The PDK used here is ASAP7 with modified .lib files: the timing, capacitance and power values were changed, while the .lef, .gds and wire RC files are unchanged. All results below are for the modified .lib, and differ from what the original PDK gives.

==> config.mk <==
export PLATFORM = asap7
export DESIGN_NAME = half_handshake_tx_arbiter
export DESIGN_NICKNAME = d
export VERILOG_FILES = /design/src/rtl/hsk_arb_pkg.sv /design/src/rtl/rr_arbiter.sv /design/src/rtl/half_handshake_tx_arbiter.sv
export SDC_FILE = /design/constraint.sdc
export NUM_CORES = 1
export LEC_CHECK = 0
export BC_NLDM_LIB_FILES = /design/modified/asap7sc7p5t_AO_RVT_FF_nldm_211120.lib /design/modified/asap7sc7p5t_INVBUF_RVT_FF_nldm_220122.lib /design/modified/asap7sc7p5t_OA_RVT_FF_nldm_211120.lib /design/modified/asap7sc7p5t_SIMPLE_RVT_FF_nldm_211120.lib /design/modified/asap7sc7p5t_SEQ_RVT_FF_nldm_220123.lib
export BUFFER_PORTS_ARGS = -buffer_cell BUFx4_ASAP7_75t_R
export CAP_MARGIN = 15
export CORE_AREA = 1.2 1.2 16.7 9.2
export CORNER = BC
export CTS_CLUSTER_DIAMETER = 8
export DETAILED_ROUTE_END_ITERATION = 8
export DIE_AREA = 0 0 17.9 10.4
export HOLD_SLACK_MARGIN = 12.0
export PLACE_DENSITY = 0.73
export SYNTH_ARGS = -nofsm -noshare
export SYNTH_HDL_FRONTEND = slang
export SYNTH_HIERARCHICAL = 1
export SYNTH_MINIMUM_KEEP_SIZE = 0
export SYNTH_SLANG_ARGS = --single-unit
==> constraint.sdc <==
# times in ps, capacitances in fF
create_clock -name clk_trasnmit -period 220 [get_ports clk_trasnmit]
set_input_delay 55 -clock clk_trasnmit [delete_from_list [all_inputs] [get_ports clk_trasnmit]]
set_output_delay 55 -clock clk_trasnmit [all_outputs]
set_load 2 [all_outputs]
==> src/rtl/hsk_arb_pkg.sv <==
// Shared types and the round-robin pick for the half-handshake transmit arbiter.
package hsk_arb_pkg;

    typedef enum logic [1:0] {IDLE, REQ, ACK_LO} state_t;

    localparam int DEF_SYNC_STAGES = 2;
    localparam int MAX_REQ         = 32;
    localparam int MAX_IDX_W       = 5;

    // Returns the first requester at or after last+1, wrapping at n; returns last when none request.
    function automatic int rr_pick(input logic [MAX_REQ-1:0] req, input int last, input int n);
        int idx;
        rr_pick = last;
        // Walk from the farthest candidate back to the nearest so the nearest one wins.
        for (int k = MAX_REQ; k >= 1; k--) begin
            if (k <= n) begin
                idx = (last + k) % n;
                if (req[idx[MAX_IDX_W-1:0]]) rr_pick = idx;
            end
        end
    endfunction

endpackage

==> src/rtl/rr_arbiter.sv <==
// Combinational round-robin arbiter: searches from last+1 and returns a one-hot and an index grant.
module rr_arbiter
    import hsk_arb_pkg::*;
#(
    parameter int N_REQ = 4
) (
    input  logic [N_REQ-1:0]         req,
    input  logic [$clog2(N_REQ)-1:0] last,
    output logic [N_REQ-1:0]         grant_onehot,
    output logic [$clog2(N_REQ)-1:0] grant_idx
);

    localparam int IW = $clog2(N_REQ);

    always_comb begin
        grant_idx    = IW'(rr_pick(MAX_REQ'(req), int'(last), N_REQ));
        grant_onehot = (|req) ? (N_REQ'(1) << grant_idx) : '0;
    end

endmodule

==> src/rtl/half_handshake_tx_arbiter.sv <==
// Transmit side of the half-handshake CDC channel: round-robin grant, hold word until ack falls.
// Optional ack-wait timeout enabled by defining HSK_TIMEOUT_EN.
module half_handshake_tx_arbiter
    import hsk_arb_pkg::*;
#(
    parameter int N_REQ          = 4,
    parameter int DW             = 32,
    parameter int SYNC_STAGES    = DEF_SYNC_STAGES,
    parameter int TIMEOUT_CYCLES = 256
) (
    input  logic                     clk_trasnmit,
    input  logic                     rst_transmit,
    input  logic [N_REQ-1:0]         req_valid,
    input  logic [N_REQ*DW-1:0]      req_data,
    output logic [N_REQ-1:0]         req_ready,
    output logic [DW-1:0]            data_trndom,
    output logic                     tready,
    input  logic                     rack_trndom,
    output logic [$clog2(N_REQ)-1:0] grant_id,
    output logic                     busy,
    output logic                     timeout_err
);

    localparam int IW = $clog2(N_REQ);

    state_t               state, state_n;
    logic [SYNC_STAGES-1:0] rack_sync;
    logic                 rack_s;
    logic [IW-1:0]        last_q, last_n, grant_n, pick_idx;
    logic [N_REQ-1:0]     pick_onehot, req_ready_n;
    logic [DW-1:0]        pick_word, data_n;
    logic                 tready_n;

    // NOTE: the chain resets to 1 so a receiver still acking across our reset blocks any new grant.
    always_ff @(posedge clk_trasnmit or posedge rst_transmit) begin
        if (rst_transmit) rack_sync <= '1;
        else              rack_sync <= {rack_sync[SYNC_STAGES-2:0], rack_trndom};
    end

    assign rack_s = rack_sync[SYNC_STAGES-1];
    assign busy   = (state != IDLE);

    rr_arbiter #(.N_REQ(N_REQ)) u_rr (
        .req          (req_valid),
        .last         (last_q),
        .grant_onehot (pick_onehot),
        .grant_idx    (pick_idx)
    );

    always_comb begin
        pick_word = '0;
        for (int i = 0; i < N_REQ; i++) begin
            if (pick_onehot[i]) pick_word = req_data[i*DW +: DW];
        end
    end

`ifdef HSK_TIMEOUT_EN
    localparam int CW = $clog2(TIMEOUT_CYCLES + 1);

    logic [CW-1:0] tmo_cnt;
    logic          tmo_hit, timeout_n;

    assign tmo_hit = (tmo_cnt == CW'(TIMEOUT_CYCLES - 1));

    always_ff @(posedge clk_trasnmit or posedge rst_transmit) begin
        if (rst_transmit) begin
            tmo_cnt     <= '0;
            timeout_err <= 1'b0;
        end else begin
            timeout_err <= timeout_n;
            if (state_n != state)   tmo_cnt <= '0;
            else if (state != IDLE) tmo_cnt <= tmo_cnt + 1'b1;
        end
    end
`else
    assign timeout_err = 1'b0;
`endif

    // NOTE: every variable gets its hold value first, so no branch can infer a latch.
    always_comb begin
        state_n     = state;
        tready_n    = tready;
        data_n      = data_trndom;
        grant_n     = grant_id;
        last_n      = last_q;
        req_ready_n = '0;
`ifdef HSK_TIMEOUT_EN
        timeout_n   = 1'b0;
`endif
        case (state)
            IDLE: begin
                if (!rack_s && (|req_valid)) begin
                    state_n  = REQ;
                    tready_n = 1'b1;
                    data_n   = pick_word;
                    grant_n  = pick_idx;
                    last_n   = pick_idx;
                end
            end
            REQ: begin
                if (rack_s) begin
                    state_n     = ACK_LO;
                    tready_n    = 1'b0;
                    req_ready_n = N_REQ'(1) << grant_id;
                end
`ifdef HSK_TIMEOUT_EN
                else if (tmo_hit) begin
                    state_n     = ACK_LO;
                    tready_n    = 1'b0;
                    req_ready_n = N_REQ'(1) << grant_id;
                    timeout_n   = 1'b1;
                end
`endif
            end
            ACK_LO: begin
                if (!rack_s) state_n = IDLE;
`ifdef HSK_TIMEOUT_EN
                else if (tmo_hit) begin
                    state_n   = IDLE;
                    timeout_n = 1'b1;
                end
`endif
            end
            default: state_n = IDLE;
        endcase
    end

    // NOTE: sequential state uses <= so every register samples pre-edge values.
    always_ff @(posedge clk_trasnmit or posedge rst_transmit) begin
        if (rst_transmit) begin
            state       <= IDLE;
            tready      <= 1'b0;
            req_ready   <= '0;
            data_trndom <= '0;
            grant_id    <= '0;
            last_q      <= IW'(N_REQ - 1);
        end else begin
            state       <= state_n;
            tready      <= tready_n;
            req_ready   <= req_ready_n;
            data_trndom <= data_n;
            grant_id    <= grant_n;
            last_q      <= last_n;
        end
    end

endmodule
==> asap7_excerpts/config.mk <==
# Some lines of asap7/config.mk
# The design's config.mk overrides what is set with ?=.
export DONT_USE_CELLS          = *x1p*_ASAP7* *xp*_ASAP7*
export DONT_USE_CELLS          += SDF* ICG*
export PLACE_DENSITY ?= 0.60
export MIN_ROUTING_LAYER       ?= M2
export MIN_CLK_ROUTING_LAYER   ?= M4
export MAX_ROUTING_LAYER       ?= M7
==> asap7_excerpts/tech.lef <==
# Some lines of asap7/lef/asap7_tech_1x_201209.lef
LAYER M1
  TYPE ROUTING ;
  DIRECTION VERTICAL ;
  PITCH 0.036 ;
  WIDTH 0.018 ;
END M1
LAYER M2
  TYPE ROUTING ;
  DIRECTION HORIZONTAL ;
  WIDTH 0.018 ;
  PITCH 0.045 0.036 ;
END M2
LAYER M3
  TYPE ROUTING ;
  DIRECTION VERTICAL ;
  PITCH 0.036 ;
  WIDTH 0.018 ;
END M3
LAYER M4
  TYPE ROUTING ;
  DIRECTION HORIZONTAL ;
  PITCH 0.048 ;
  WIDTH 0.024 ;
END M4
LAYER M5
  TYPE ROUTING ;
  DIRECTION VERTICAL ;
  PITCH 0.048 ;
  WIDTH 0.024 ;
END M5
LAYER M6
  TYPE ROUTING ;
  DIRECTION HORIZONTAL ;
  PITCH 0.064 ;
  WIDTH 0.032 ;
END M6
LAYER M7
  TYPE ROUTING ;
  DIRECTION VERTICAL ;
  PITCH 0.064 ;
  WIDTH 0.032 ;
  TYPE ROUTING ;
  DIRECTION VERTICAL ;
END M7
# Some lines of asap7/lef/asap7sc7p5t_28_R_1x_220121a.lef
SITE asap7sc7p5t
  CLASS CORE ;
  SIZE 0.054 BY 0.270 ;
END asap7sc7p5t
==> asap7_excerpts/setRC.tcl <==
# Some lines of asap7/setRC.tcl
# kohm/um and fF/um, for estimates until the routed wires are extracted.
set_layer_rc -layer M2 -resistance 4.62311E-02 -capacitance 1.84542E-01
set_layer_rc -layer M3 -resistance 3.63251E-02 -capacitance 1.53955E-01
set_layer_rc -layer M4 -resistance 2.03083E-02 -capacitance 1.89434E-01
set_layer_rc -layer M5 -resistance 1.93005E-02 -capacitance 1.71593E-01
set_layer_rc -layer M6 -resistance 1.18619E-02 -capacitance 1.76146E-01
set_layer_rc -layer M7 -resistance 1.25311E-02 -capacitance 1.47030E-01
set_wire_rc -signal -resistance 3.23151E-02 -capacitance 1.73323E-01
set_wire_rc -clock -resistance 5.13971E-02 -capacitance 1.44549E-01
==> asap7_excerpts/modified/cells.lib <==
/* modified .lib (not the original values) */
/* An excerpt, not the whole library; the values are the modified ones that the flow read. Cells:
   for some kinds of gate, the type with the most instances after synthesis of the first run. It
   also covers part of the worst setup path after layout of the first run. Delay tables are given
   for some arcs of that path, cut to the rows and columns near its slews and loads. The other
   tables are samples, cut to their first index points. Units and nominal conditions, the same in
   each file, are given once. Other cells, attributes and tables are omitted. */
/* /design/modified/asap7sc7p5t_AO_RVT_FF_nldm_211120.lib (modified) */
library (asap7sc7p5t_AO_RVT_FF_nldm_211120) {
  delay_model : table_lookup;
  capacitive_load_unit (1,ff);
  leakage_power_unit : "1pW";
  time_unit : "1ps";
  voltage_unit : "1V";
  nom_voltage : 0.77;
  lu_table_template (delay_template_7x7_x1) {
    variable_1 : input_net_transition;
    variable_2 : total_output_net_capacitance;
  }
  cell (AO21x1_ASAP7_75t_R) {
    area : 0.08748;
    leakage_power () {
      value : 48.3889;
    }
    pin (Y) {
      direction : output;
      function : "(A1 * A2) + (B)";
      timing () {
        related_pin : "A1";
        timing_sense : positive_unate;
        timing_type : combinational;
        cell_rise (delay_template_7x7_x1) {
          index_1 ("5, 10, 20");
          index_2 ("0.72, 1.44, 2.88");
          values ( \
            "12.3055, 14.5756, 18.6417", \
            "13.1817, 15.4555, 19.5162", \
            "14.6324, 16.9478, 21.0517" \
          );
        }
      }
    }
    pin (A1) {
      direction : input;
      capacitance : 0.675809;
      rise_capacitance : 0.675809;
      fall_capacitance : 0.666641;
    }
    pin (A2) {
      direction : input;
      capacitance : 0.691249;
      rise_capacitance : 0.691249;
      fall_capacitance : 0.691061;
    }
    pin (B) {
      direction : input;
      capacitance : 0.691565;
      rise_capacitance : 0.683232;
      fall_capacitance : 0.691565;
    }
  }
}
/* /design/modified/asap7sc7p5t_INVBUF_RVT_FF_nldm_220122.lib (modified) */
library (asap7sc7p5t_INVBUF_RVT_FF_nldm_211120) {
  lu_table_template (delay_template_7x7_x1) {
    variable_1 : input_net_transition;
    variable_2 : total_output_net_capacitance;
  }
  cell (BUFx2_ASAP7_75t_R) {
    area : 0.0729;
    leakage_power () {
      value : 57.4059;
    }
    pin (Y) {
      direction : output;
      function : "A";
    }
    pin (A) {
      direction : input;
      capacitance : 0.727073;
      rise_capacitance : 0.727073;
      fall_capacitance : 0.72665;
    }
  }
  cell (BUFx6f_ASAP7_75t_R) {
    area : 0.1458;
    pin (Y) {
      direction : output;
      function : "A";
      timing () {
        related_pin : "A";
        timing_sense : positive_unate;
        timing_type : combinational;
        cell_fall (delay_template_7x7_x1) {
          index_1 ("10, 20");
          index_2 ("2.88, 5.76, 11.52, 23.04");
          values ( \
            "13.0978, 14.6844, 17.3901, 22.1452", \
            "16.1118, 17.723, 20.3791, 25.1315" \
          );
        }
      }
    }
    pin (A) {
      direction : input;
      capacitance : 1.67978;
      rise_capacitance : 1.67978;
      fall_capacitance : 1.67532;
    }
  }
  cell (INVx1_ASAP7_75t_R) {
    area : 0.04374;
    leakage_power () {
      value : 23.8098;
    }
    pin (Y) {
      direction : output;
      function : "!A";
      timing () {
        related_pin : "A";
        timing_sense : negative_unate;
        timing_type : combinational;
        cell_fall (delay_template_7x7_x1) {
          index_1 ("20, 40");
          index_2 ("1.44, 2.88");
          values ( \
            "10.2618, 14.5025", \
            "13.1469, 18.8812" \
          );
        }
      }
    }
    pin (A) {
      direction : input;
      capacitance : 0.854645;
      rise_capacitance : 0.854598;
      fall_capacitance : 0.854645;
    }
  }
}
/* /design/modified/asap7sc7p5t_OA_RVT_FF_nldm_211120.lib (modified) */
library (asap7sc7p5t_OA_RVT_FF_nldm_211120) {
  lu_table_template (delay_template_7x7_x1) {
    variable_1 : input_net_transition;
    variable_2 : total_output_net_capacitance;
  }
  power_lut_template (power_template_7x7_x1) {
    variable_1 : input_transition_time;
    variable_2 : total_output_net_capacitance;
  }
  cell (OA21x2_ASAP7_75t_R) {
    area : 0.10206;
    leakage_power () {
      value : 63.9322;
    }
    pin (Y) {
      direction : output;
      function : "(A1 * B) + (A2 * B)";
      timing () {
        related_pin : "A2";
        timing_sense : positive_unate;
        timing_type : combinational;
        cell_rise (delay_template_7x7_x1) {
          index_1 ("5, 10");
          index_2 ("1.44, 2.88");
          values ( \
            "14.7579, 17.2211", \
            "16.0948, 18.5577" \
          );
        }
      }
      internal_power () {
        related_pin : "B";
        when : "(!A1 * A2)";
        rise_power (power_template_7x7_x1) {
          index_1 ("5, 10");
          index_2 ("1.44, 2.88");
          values ( \
            "0.283008, 0.296105", \
            "0.275318, 0.287546" \
          );
        }
      }
    }
    pin (A1) {
      direction : input;
      capacitance : 0.550338;
      rise_capacitance : 0.543007;
      fall_capacitance : 0.550338;
    }
    pin (A2) {
      direction : input;
      capacitance : 0.577156;
      rise_capacitance : 0.577156;
      fall_capacitance : 0.577095;
    }
    pin (B) {
      direction : input;
      capacitance : 0.566326;
      rise_capacitance : 0.566326;
      fall_capacitance : 0.560034;
    }
  }
}
/* /design/modified/asap7sc7p5t_SIMPLE_RVT_FF_nldm_211120.lib (modified) */
library (asap7sc7p5t_SIMPLE_RVT_FF_nldm_250407) {
  lu_table_template (delay_template_7x7) {
    variable_1 : input_net_transition;
    variable_2 : total_output_net_capacitance;
  }
  power_lut_template (power_template_7x7) {
    variable_1 : input_transition_time;
    variable_2 : total_output_net_capacitance;
  }
  cell (AND2x4_ASAP7_75t_R) {
    area : 0.1458;
    pin (Y) {
      direction : output;
      function : "(A * B)";
      timing () {
        related_pin : "A";
        timing_sense : positive_unate;
        timing_type : combinational;
        cell_rise (delay_template_7x7) {
          index_1 ("5, 10, 20");
          index_2 ("2.88, 5.76, 11.52");
          values ( \
            "19.1148, 22.4878, 28.3098", \
            "20.4306, 23.8043, 29.629", \
            "22.7278, 26.1213, 31.988" \
          );
        }
      }
    }
    pin (A) {
      direction : input;
      capacitance : 1.2524;
      rise_capacitance : 1.2524;
      fall_capacitance : 1.2273;
    }
    pin (B) {
      direction : input;
      capacitance : 1.2069;
      rise_capacitance : 1.20476;
      fall_capacitance : 1.2069;
    }
  }
  cell (AND3x1_ASAP7_75t_R) {
    area : 0.08748;
    cell_leakage_power : 34.1756;
    leakage_power () {
      value : 34.1756;
    }
    pin (Y) {
      direction : output;
      function : "(A * B * C)";
    }
    pin (A) {
      direction : input;
      capacitance : 0.725187;
      rise_capacitance : 0.724188;
      fall_capacitance : 0.725187;
    }
    pin (B) {
      direction : input;
      capacitance : 0.679816;
      rise_capacitance : 0.679816;
      fall_capacitance : 0.667416;
    }
    pin (C) {
      direction : input;
      capacitance : 0.716413;
      rise_capacitance : 0.716413;
      fall_capacitance : 0.703161;
    }
  }
  cell (NAND2x1_ASAP7_75t_R) {
    area : 0.08748;
    cell_leakage_power : 32.8603;
    leakage_power () {
      value : 32.8603;
    }
    pin (Y) {
      direction : output;
      function : "(!A) + (!B)";
      timing () {
        related_pin : "A";
        timing_sense : negative_unate;
        timing_type : combinational;
        cell_rise (delay_template_7x7) {
          index_1 ("5, 10, 20");
          index_2 ("0.72, 1.44");
          values ( \
            "7.83249, 9.85477", \
            "9.48792, 11.5223", \
            "12.4172, 14.8378" \
          );
        }
      }
      internal_power () {
        related_pin : "B";
        rise_power (power_template_7x7) {
          index_1 ("5, 10");
          index_2 ("0.72, 1.44");
          values ( \
            "0.385898, 0.421911", \
            "0.351962, 0.383207" \
          );
        }
      }
    }
    pin (A) {
      direction : input;
      capacitance : 1.15451;
      rise_capacitance : 1.15451;
      fall_capacitance : 1.11848;
    }
    pin (B) {
      direction : input;
      capacitance : 1.15619;
      rise_capacitance : 1.15447;
      fall_capacitance : 1.15619;
    }
  }
  cell (NOR2x1_ASAP7_75t_R) {
    area : 0.08748;
    cell_leakage_power : 23.8539;
    leakage_power () {
      value : 23.8539;
    }
    pin (Y) {
      direction : output;
      function : "(!A * !B)";
      timing () {
        related_pin : "A";
        timing_sense : negative_unate;
        timing_type : combinational;
        cell_rise (delay_template_7x7) {
          index_1 ("5, 10, 20");
          index_2 ("0.72, 1.44");
          values ( \
            "5.90341, 7.54702", \
            "6.96379, 8.65986", \
            "8.3299, 10.3521" \
          );
        }
      }
    }
    pin (A) {
      direction : input;
      capacitance : 1.37269;
      rise_capacitance : 1.32647;
      fall_capacitance : 1.37269;
    }
    pin (B) {
      direction : input;
      capacitance : 1.39128;
      rise_capacitance : 1.39128;
      fall_capacitance : 1.38881;
    }
  }
  cell (OR2x2_ASAP7_75t_R) {
    area : 0.08748;
    cell_leakage_power : 45.9236;
    leakage_power () {
      value : 45.9236;
    }
    pin (Y) {
      direction : output;
      function : "(A) + (B)";
      timing () {
        related_pin : "B";
        timing_sense : positive_unate;
        timing_type : combinational;
        cell_rise (delay_template_7x7) {
          index_1 ("10, 20");
          index_2 ("2.88, 5.76, 11.52");
          values ( \
            "19.6491, 24.3335, 33.1333", \
            "22.7833, 27.4702, 36.2709" \
          );
        }
      }
    }
    pin (A) {
      direction : input;
      capacitance : 0.706166;
      rise_capacitance : 0.690659;
      fall_capacitance : 0.706166;
    }
    pin (B) {
      direction : input;
      capacitance : 0.703612;
      rise_capacitance : 0.703612;
      fall_capacitance : 0.702909;
    }
  }
  cell (TIEHIx1_ASAP7_75t_R) {
    area : 0.04374;
    cell_leakage_power : 0.475665;
    leakage_power () {
      value : 0.475665;
    }
    pin (H) {
      direction : output;
      function : "1";
    }
  }
  cell (XOR2x2_ASAP7_75t_R) {
    area : 0.16038;
    cell_leakage_power : 88.3232;
    leakage_power () {
      value : 88.3232;
    }
    pin (Y) {
      direction : output;
      function : "(A * !B) + (!A * B)";
      timing () {
        related_pin : "A";
        timing_sense : non_unate;
        timing_type : combinational;
        cell_rise (delay_template_7x7) {
          index_1 ("5, 10, 20");
          index_2 ("1.44, 2.88");
          values ( \
            "25.5833, 28.4465", \
            "27.2084, 30.0762", \
            "30.0346, 32.9048" \
          );
        }
      }
    }
    pin (A) {
      direction : input;
      capacitance : 1.17507;
      rise_capacitance : 1.08409;
      fall_capacitance : 1.17507;
    }
    pin (B) {
      direction : input;
      capacitance : 1.27645;
      rise_capacitance : 1.27645;
      fall_capacitance : 1.26874;
    }
  }
}
/* /design/modified/asap7sc7p5t_SEQ_RVT_FF_nldm_220123.lib (modified) */
library (asap7sc7p5t_SEQ_RVT_FF_nldm_220123) {
  lu_table_template (delay_template_7x7) {
    variable_1 : input_net_transition;
    variable_2 : total_output_net_capacitance;
  }
  power_lut_template (passive_power_template_7x1) {
    variable_1 : input_transition_time;
  }
  cell (DFFASRHQNx1_ASAP7_75t_R) {
    area : 0.37908;
    leakage_power () {
      value : 150.63;
    }
    pin (QN) {
      direction : output;
      function : "IQN";
      timing () {
        related_pin : "CLK";
        timing_sense : non_unate;
        timing_type : rising_edge;
        cell_rise (delay_template_7x7) {
          index_1 ("20, 40, 80");
          index_2 ("0.72, 1.44, 2.88");
          values ( \
            "44.0485, 47.8388, 54.079", \
            "48.2648, 52.0404, 58.2823", \
            "53.7568, 57.551, 63.789" \
          );
        }
      }
    }
    pin (CLK) {
      direction : input;
      capacitance : 0.578625;
      rise_capacitance : 0.578625;
      fall_capacitance : 0.578402;
      internal_power () {
        when : "(!D * !RESETN * !SETN * !QN)";
        rise_power (passive_power_template_7x1) {
          index_1 ("5, 10");
          values ( \
            "0.3345, 0.32966" \
          );
        }
      }
    }
    pin (D) {
      direction : input;
      capacitance : 0.716943;
      rise_capacitance : 0.716943;
      fall_capacitance : 0.713588;
    }
    pin (RESETN) {
      direction : input;
      capacitance : 0.923345;
      rise_capacitance : 0.923345;
      fall_capacitance : 0.920348;
    }
    pin (SETN) {
      direction : input;
      capacitance : 1.33913;
      rise_capacitance : 1.33643;
      fall_capacitance : 1.33913;
    }
    ff (IQN,IQNN) {
      clear : "!SETN";
      clocked_on : "CLK";
      next_state : "!D";
      preset : "!RESETN";
    }
  }
}
(results with the modified .lib)
Use of the excerpt's cells after synthesis of the first run
{ "synth_cell_usage": {"columns": ["cell_type", "n", "total_area_um2"], "rows": [
  ["NAND2x1", 67, 5.861],
  ["INVx1", 56, 2.449],
  ["DFFASRHQNx1", 45, 17.059],
  ["OA21x2", 34, 3.470],
  ["AO21x1", 34, 2.974],
  ["BUFx2", 23, 1.677],
  ["AND3x1", 5, 0.437],
  ["BUFx6f", 3, 0.437],
  ["NOR2x1", 3, 0.262],
  ["OR2x2", 2, 0.175],
  ["XOR2x2", 1, 0.160],
  ["TIEHIx1", 1, 0.044],
  ["other types (19)", 97, 13.035],
  ["all cells", 371, 48.041]
]} }

Cell delays on the worst setup path of the routed design of the first run
Loads are pin plus wire capacitance. Wire resistance can move a delay away from a plain table lookup.
{ "layout_launch": {"path_type": "register to register", "launch_clk_at_ps": 44.3} }
{ "layout_arcs": {"columns": ["cell_type", "pins", "edge_in_out", "input_wire_delay_ps", "input_slew_ps", "fanout", "load_fF", "arc_delay_ps"], "rows": [
  ["DFFASRHQNx1", "CLK to QN", "rise to rise", 0.0, 21.7, 2, 1.83, 49.9],
  ["INVx1", "A to Y", "rise to fall", 0.1, 22.5, 1, 1.71, 11.4],
  ["BUFx6f", "A to Y", "fall to fall", 0.1, 14.2, 4, 7.20, 16.2],
  ["BUFx6f", "A to Y", "fall to fall", 0.8, 10.4, 6, 5.40, 14.3],
  ["OA21x2", "A2 to Y", "fall to fall", 0.8, 8.6, 1, 1.24, 17.0],
  ["OAI22x1", "A1 to Y", "fall to rise", 0.1, 7.3, 1, 1.30, 9.2],
  ["AND2x4", "A to Y", "rise to rise", 0.1, 16.2, 3, 3.91, 22.9],
  ["OR2x2", "B to Y", "rise to rise", 0.4, 13.8, 2, 3.61, 21.9],
  ["BUFx6f", "A to Y", "rise to rise", 0.2, 16.5, 17, 13.34, 17.4],
  ["OA222x2", "B1 to Y", "rise to rise", 4.9, 23.4, 1, 0.83, 26.3],
  ["OA21x2", "A2 to Y", "rise to rise", 0.1, 8.9, 1, 0.86, 14.8]
]} }
{ "layout_capture": {"arrival_ps": 273.4, "t_required_ps": 250.5, "slack_ps": -22.9} }

(results with the modified .lib)
==> reports/qor.yml, run 1 <==
clock_tree:
  numCtsBuffers: 5
  clk_pin_slew_ps: 22
  htreeDepth: 2
  cts_tree: "built"
  clockRootBuffer: "BUFx4"
  worstSkewPairLatency_ps: 44
  clockBufferDepth: 2
  cts.sinks: 45
critical_path:
  worstPathRequired_ps: 250
  critical_path_class: "flip-flop to flip-flop"
  endpoint_kind: "flip-flop"
  path_buf_inv: 4
  rr_endpoint: "data_trndom[19]"
  worst-r2r-cell-count: 10
  cp_max_fo: 17
  crit_chain: "INVx1 > BUFx6f > BUFx6f > OA21x2 > OAI22x1 > AND2x4 > OR2x2 > BUFx6f > OA222x2 > OA21x2"
  cpMostUsedCell: "BUFx6f"
  critPathSlowestCell: "DFFASRHQNx1"
  crit_path_start_kind: "flip-flop"
  crit_family: "compound AO/OA/AOI/OAI gates"
  cp-startpoint: "last_q[1]"
  worstPathArrival_ps: 273
  rrSetupSlack_ps: -23
  r2r_start: "last_q[1]"
  cp_slowest_stage_delay_ps: 50
synthesis:
  yosys.area.top_type_share_pct: 35.51
  syn_inst: 371
  yosysTopAreaCell: "DFFASRHQNx1"
  yosys-top-cells-count: "NAND2x1 (67), INVx1 (56), DFFASRHQNx1 (45), AO21x1 (34), OA21x2 (34)"
  dominantRegCellSynth: "DFFASRHQNx1"
  yosysWarnings: 33
  synthTopCellsByArea: "DFFASRHQNx1 (36%), NAND2x1 (12%), OA222x2 (11%)"
  synth_async_sr_flop_share_pct: 100.0
  post-synth-top-count-cell: "NAND2x1"
  netlist_area_sq_um: 48.04
  synth.avg_cell_area_sq_um: 0.1295
  synth.distinct_cells: 31
  ys_seq_elements: 45
  yosysSeqAreaShare_pct: 35.51
sta:
  fin_crit_sh_pct: 110.4
  worstMarginPinSlew_ps: 87.90
  final_hold_viol_count: 0
  drv_slew: 0
  finalSetupViolations: 32
  timing.fmax_ghz: 4.117
  fin_ws_ps: -22.89
  maxSlewHeadroom_pct: 72.53
  fin_crit_ps: 242.9
  whs_ps: 22.31
  worst_clock_skew_ps: 3.691
  rsz0062_at_grt: "yes"
global_route:
  grtUsagem4_pct: 6.134
  m3_usage_pct: 14.88
  grt_busiest_layer: "M2"
  grt_pass1_wl_um: 2313
  grt-ovfl-total: 0
  use_m2_pct: 24.89
  grt_max_degree: 39
  grt_usage_pct: 9.802
  grt_pass1_vias: 4311
routing:
  drt-m2-wl_um: 580
  vias: 4624
  ant_nets: 0
  dr_wl_m3_um: 556
  avgViaCountPerCell: 6.871
  drc_errors: 0
  first_iter_violations: 101
  avgRoutedWirePerCell_um: 2.250
  route.m4.wl_um: 309
  wirelength_um: 1514
  drtPass1Iterations: 4
flow_run:
  max-cap-violations: 0
finish:
  areaGrowthSynthToFinish_pct: 53.63
  final_cells: 673
  n_antenna_cell: 0
  utilization_pct: 61.03
  drive_gt1_share_pct: 51.54
  nets: 749
floorplanning:
  die_h_um: 10.40
  core_sq_um: 120.9
  ios: 176
  die_x_um: 17.90
  start_util_pct: 39.73
  die-area_sq_um: 186.2
  num_rows: 29
place:
  gp_congestion: 0.5514
  dpl.hpwl_um: 1233
  dp_slack_ps: -20.12
  dp_cells: 656
  io_buffers: 174
power:
  powerDensity_nw_per_um2: 37080
  ir_worst_vdd_v: 0.01052
  leakage_nw: 26.42
min_path:
  holdPathEnd: "rack_sync[0]"
  min_path_cells: 2
  hp-start: "rack_trndom"
  min_path_type: "primary input to flip-flop"
run_status:
  outcome: "complete, but fails checks"
  violations: "negative setup slack"
registers in the layout, summed over array words and instances (netlist names):
name,count
last_q,2
rack_sync,2
data_trndom,32
state,2
req_ready,4
grant_id,2
tready,1
area by class of cell:
| type | instances | area, sq um |
|---|---|---|
| fillers | 618 | 47.12 |
| multi-input cells | 236 | 26.19 |
| repair buffers | 223 | 23.20 |
| flip-flops and latches | 45 | 17.06 |
| inverters | 57 | 2.610 |
| tie cells | 46 | 2.012 |
| well taps | 58 | 1.691 |
| clock buffers | 8 | 1.050 |
metal layers:
layer	vias up	share of wire [%]
M7	-	0
M6	0	0
M5	0	4.5
M4	71	20
M3	418	37
M2	2404	38
M1	1731	-
worst max path at each step:
stage	slack [ps]	cells after the start	endpoint
finish	-23	10	data_trndom[19]
floorplan	-7	11	data_trndom[4]
detailed placement	-20	9	data_trndom[11]
CTS	-21	11	data_trndom[2]
global placement	-19	9	data_trndom[8]
global route	-30	11	data_trndom[22]
through the flow:
step,setup TNS [ps],cell area (sq um),total power [W]
floorplan,-225.5,51.00,0.001796
global placement,-569.4,71.60,0.002378
detailed placement,-593.3,71.60,0.002393
CTS,-621.5,73.31,0.002711
global route,-891.8,73.80,0.002823
finish,-658.2,73.80,0.002737
cell usage in the layout, fill, tap and decap left out, types with 28 or more instances in the layout:
cell type and instances:
BUFx4 179, NAND2x1 63, INVx1 52, DFFASRHQNx1 45
TIEHIx1 45, AO21x1 34, OA21x2 34, OAI21x1 33
OA222x2 31, BUFx3 28
cell families (layout without fill, tap and decap cells):
group,count (synthesis),in the layout,share of synthesized area (%)
compound gates,150,150,37.48
buf+inv,88,288,10.53
simple gates,85,85,15.96
flops,45,45,35.51
other cells,2,46,0.1821
xor+xnor,1,1,0.3338
timing repair:
action / 4_1_cts / 5_1_grt
setup buffers: 1 / 4
setup endpoints to repair: 32 / 32
hold buffers: 1 / 0
endpoints found under the hold margin: 1 / 0
resized for setup: 9 / 3
cloned: 2 / 1
pin swaps: 7 / 4
where the power goes:
| part | internal [W] | switching [W] | leakage [nW] | total (W) |
|---|---|---|---|---|
| clock network | 0.000173 | 0.000115 | 0.581 | 0.000288 |
| logic | 0.00118 | 0.000706 | 21.6 | 0.00189 |
| registers | 0.000497 | 0.0000653 | 4.24 | 0.000563 |
No activity file was read; power rests on OpenSTA's default activity.
==> run 2: changes to the inputs <==
Settings changed: PLACE_DENSITY 0.73 to 0.81, SETUP_SLACK_MARGIN set to 20.0.
(results with the modified .lib)
==> reports/qor.yml, run 2 (synthesis gave the netlist of run 1 again) <==
sta:
  drv_slew: 0
  fin_setup_tns_ps: -819.0
  fin_ws_ps: -27.71
  rsz0062_at_grt: "yes"
  maxSlewHeadroom_pct: 63.89
  worst_clock_skew_ps: 4.989
  fin_crit_sh_pct: 112.6
  final_hold_viol_count: 0
  finalSetupViolations: 32
  timing.fmax_ghz: 4.037
  whs_ps: 19.53
  fin_crit_ps: 247.7
  worstMarginPinSlew_ps: 115.6
finish:
  final_common_cell: "BUFx4"
  nets: 762
  reg_top3: "data_trndom (32), req_ready (4)"
  nFillCells: 615
  multi_input_area_sq_um: 27.00
  drive_gt1_share_pct: 54.62
  top_register: "data_trndom"
  utilization_pct: 63.56
  final_cell_mix: "BUFx4 (179), NAND2x1 (52), INVx1 (50)"
  areaGrowthSynthToFinish_pct: 60.00
  largest_register_ffs: 32
  seqCellArea_sq_um: 17.06
  n_antenna_cell: 0
routing:
  vias: 4844
  first_iter_violations: 95
  ant_nets: 0
  avgRoutedWirePerCell_um: 2.338
  wirelength_um: 1604
  drc_errors: 0
  route.m4.wl_um: 306
  drt-m2-wl_um: 582
  dr_wl_m3_um: 652
  avgViaCountPerCell: 7.061
  drtPass1Iterations: 3
  highest_layer: "M5"
run_status:
  violations: "negative setup slack"
  outcome: "complete, but fails checks"
min_path:
  min_path_cells: 2
  hp-start: "rack_trndom"
  holdPathEnd: "rack_sync[0]"
  min_path_type: "primary input to flip-flop"
critical_path:
  cp_max_fo: 8
  worstPathArrival_ps: 280
  rr_endpoint: "data_trndom[27]"
  crit_family: "compound AO/OA/AOI/OAI gates"
  r2r_start: "last_q[1]"
  endpoint_kind: "flip-flop"
  path_buf_inv: 4
  critPathSlowestCell: "DFFASRHQNx1"
  crit_chain: "INVx2 > BUFx6f > INVx4 > NAND2x2 > AO21x1 > OA211x2 > BUFx6f > NAND2x2 > OAI21x1 > OA222x2 > OA21x2"
  cp_slowest_stage_delay_ps: 55
  worstPathRequired_ps: 252
  critical_path_class: "flip-flop to flip-flop"
  rrSetupSlack_ps: -28
  worst-r2r-cell-count: 11
  crit_path_start_kind: "flip-flop"
global_route:
  grt_pass1_vias: 4536
  grt-ovfl-total: 0
  grt_max_degree: 34
  grt_pass1_wl_um: 2444
  grt_usage_pct: 10.30
floorplanning:
  ios: 176
  die_x_um: 17.90
  core_sq_um: 120.9
  die_h_um: 10.40
  num_rows: 29
  die-area_sq_um: 186.2
  start_util_pct: 39.73
clock_tree:
  numCtsBuffers: 5
  clockBufferDepth: 2
  cts.sinks: 45
  cts_tree: "built"
  htreeDepth: 2
  worstSkewPairLatency_ps: 47
  clockRootBuffer: "BUFx4"
  clk_pin_slew_ps: 26
flow_run:
  max-cap-violations: 0
place:
  dp_slack_ps: -27.97
  gp_congestion: 0.5492
  dpl.hpwl_um: 1232
  io_buffers: 174
power:
  leakage_nw: 28.40
  powerDensity_nw_per_um2: 38930
  total_power_w: 0.002992
  ir_worst_vdd_v: 0.01395
==> run 2: per-layer routing <==
layer / GRT usage [%] / vias up
M3: 17.47 / 481
M5: 2.367 / 0
M7: 0 / -
M2: 24.71 / 2525
M4: 6.238 / 80
M6: 0 / 0
M1: - / 1758
==> run 2: worst reg2reg max path: cells and delay by family, from the launching register on <==
family / cells / stage delay, ps
simple gates: 2 / 21
buf+inv: 4 / 64
flops: 1 / 55
compound gates: 5 / 93
==> run 2: report_power, final <==
| group | switching (W) | total, W | leakage, nW | internal (W) |
|---|---|---|---|---|
| Combinational | 0.000757 | 0.00202 | 23.1 | 0.00126 |
| Clock | 0.000126 | 0.000418 | 1.00 | 0.000292 |
| Sequential | 0.0000578 | 0.000555 | 4.24 | 0.000497 |
| Total | 0.000941 | 0.00299 | 28.4 | 0.00205 |
==> run 2: final cells by class <==
cell class	instances	share of cell area [%]
Tap cell	58	2.200
Tie cell	46	2.618
Inverter	57	3.433
Clock buffer	8	2.105
Sequential cell	45	22.19
Timing Repair Buffer	235	32.32
Multi-Input combinational cell	237	35.13
==> run 2: metrics by stage <==
step / cells / cell area (sq um)
floorplan: 415 / 51.04
global placement: 652 / 71.09
detailed placement: 652 / 71.09
CTS: 679 / 75.73
global route: 686 / 76.87
finish: 686 / 76.87
==> run 2: how the worst max path moves through the flow <==
stage	startpoint	end	cells after the start
detailed placement	last_q[1]	data_trndom[23]	10
global route	last_q[1]	data_trndom[2]	11
floorplan	last_q[1]	data_trndom[4]	11
CTS	last_q[1]	data_trndom[25]	11
finish	last_q[1]	data_trndom[27]	11
global placement	last_q[1]	data_trndom[3]	10
==> run 2: what timing repair did <==
action,4_1_cts,5_1_grt
endpoints found under the setup margin,35,33
endpoints found under the hold margin,1,0
gates cloned,7,1
resized for setup,29,8
setup buffers,11,6
pin swaps,15,11
hold buffers,1,0
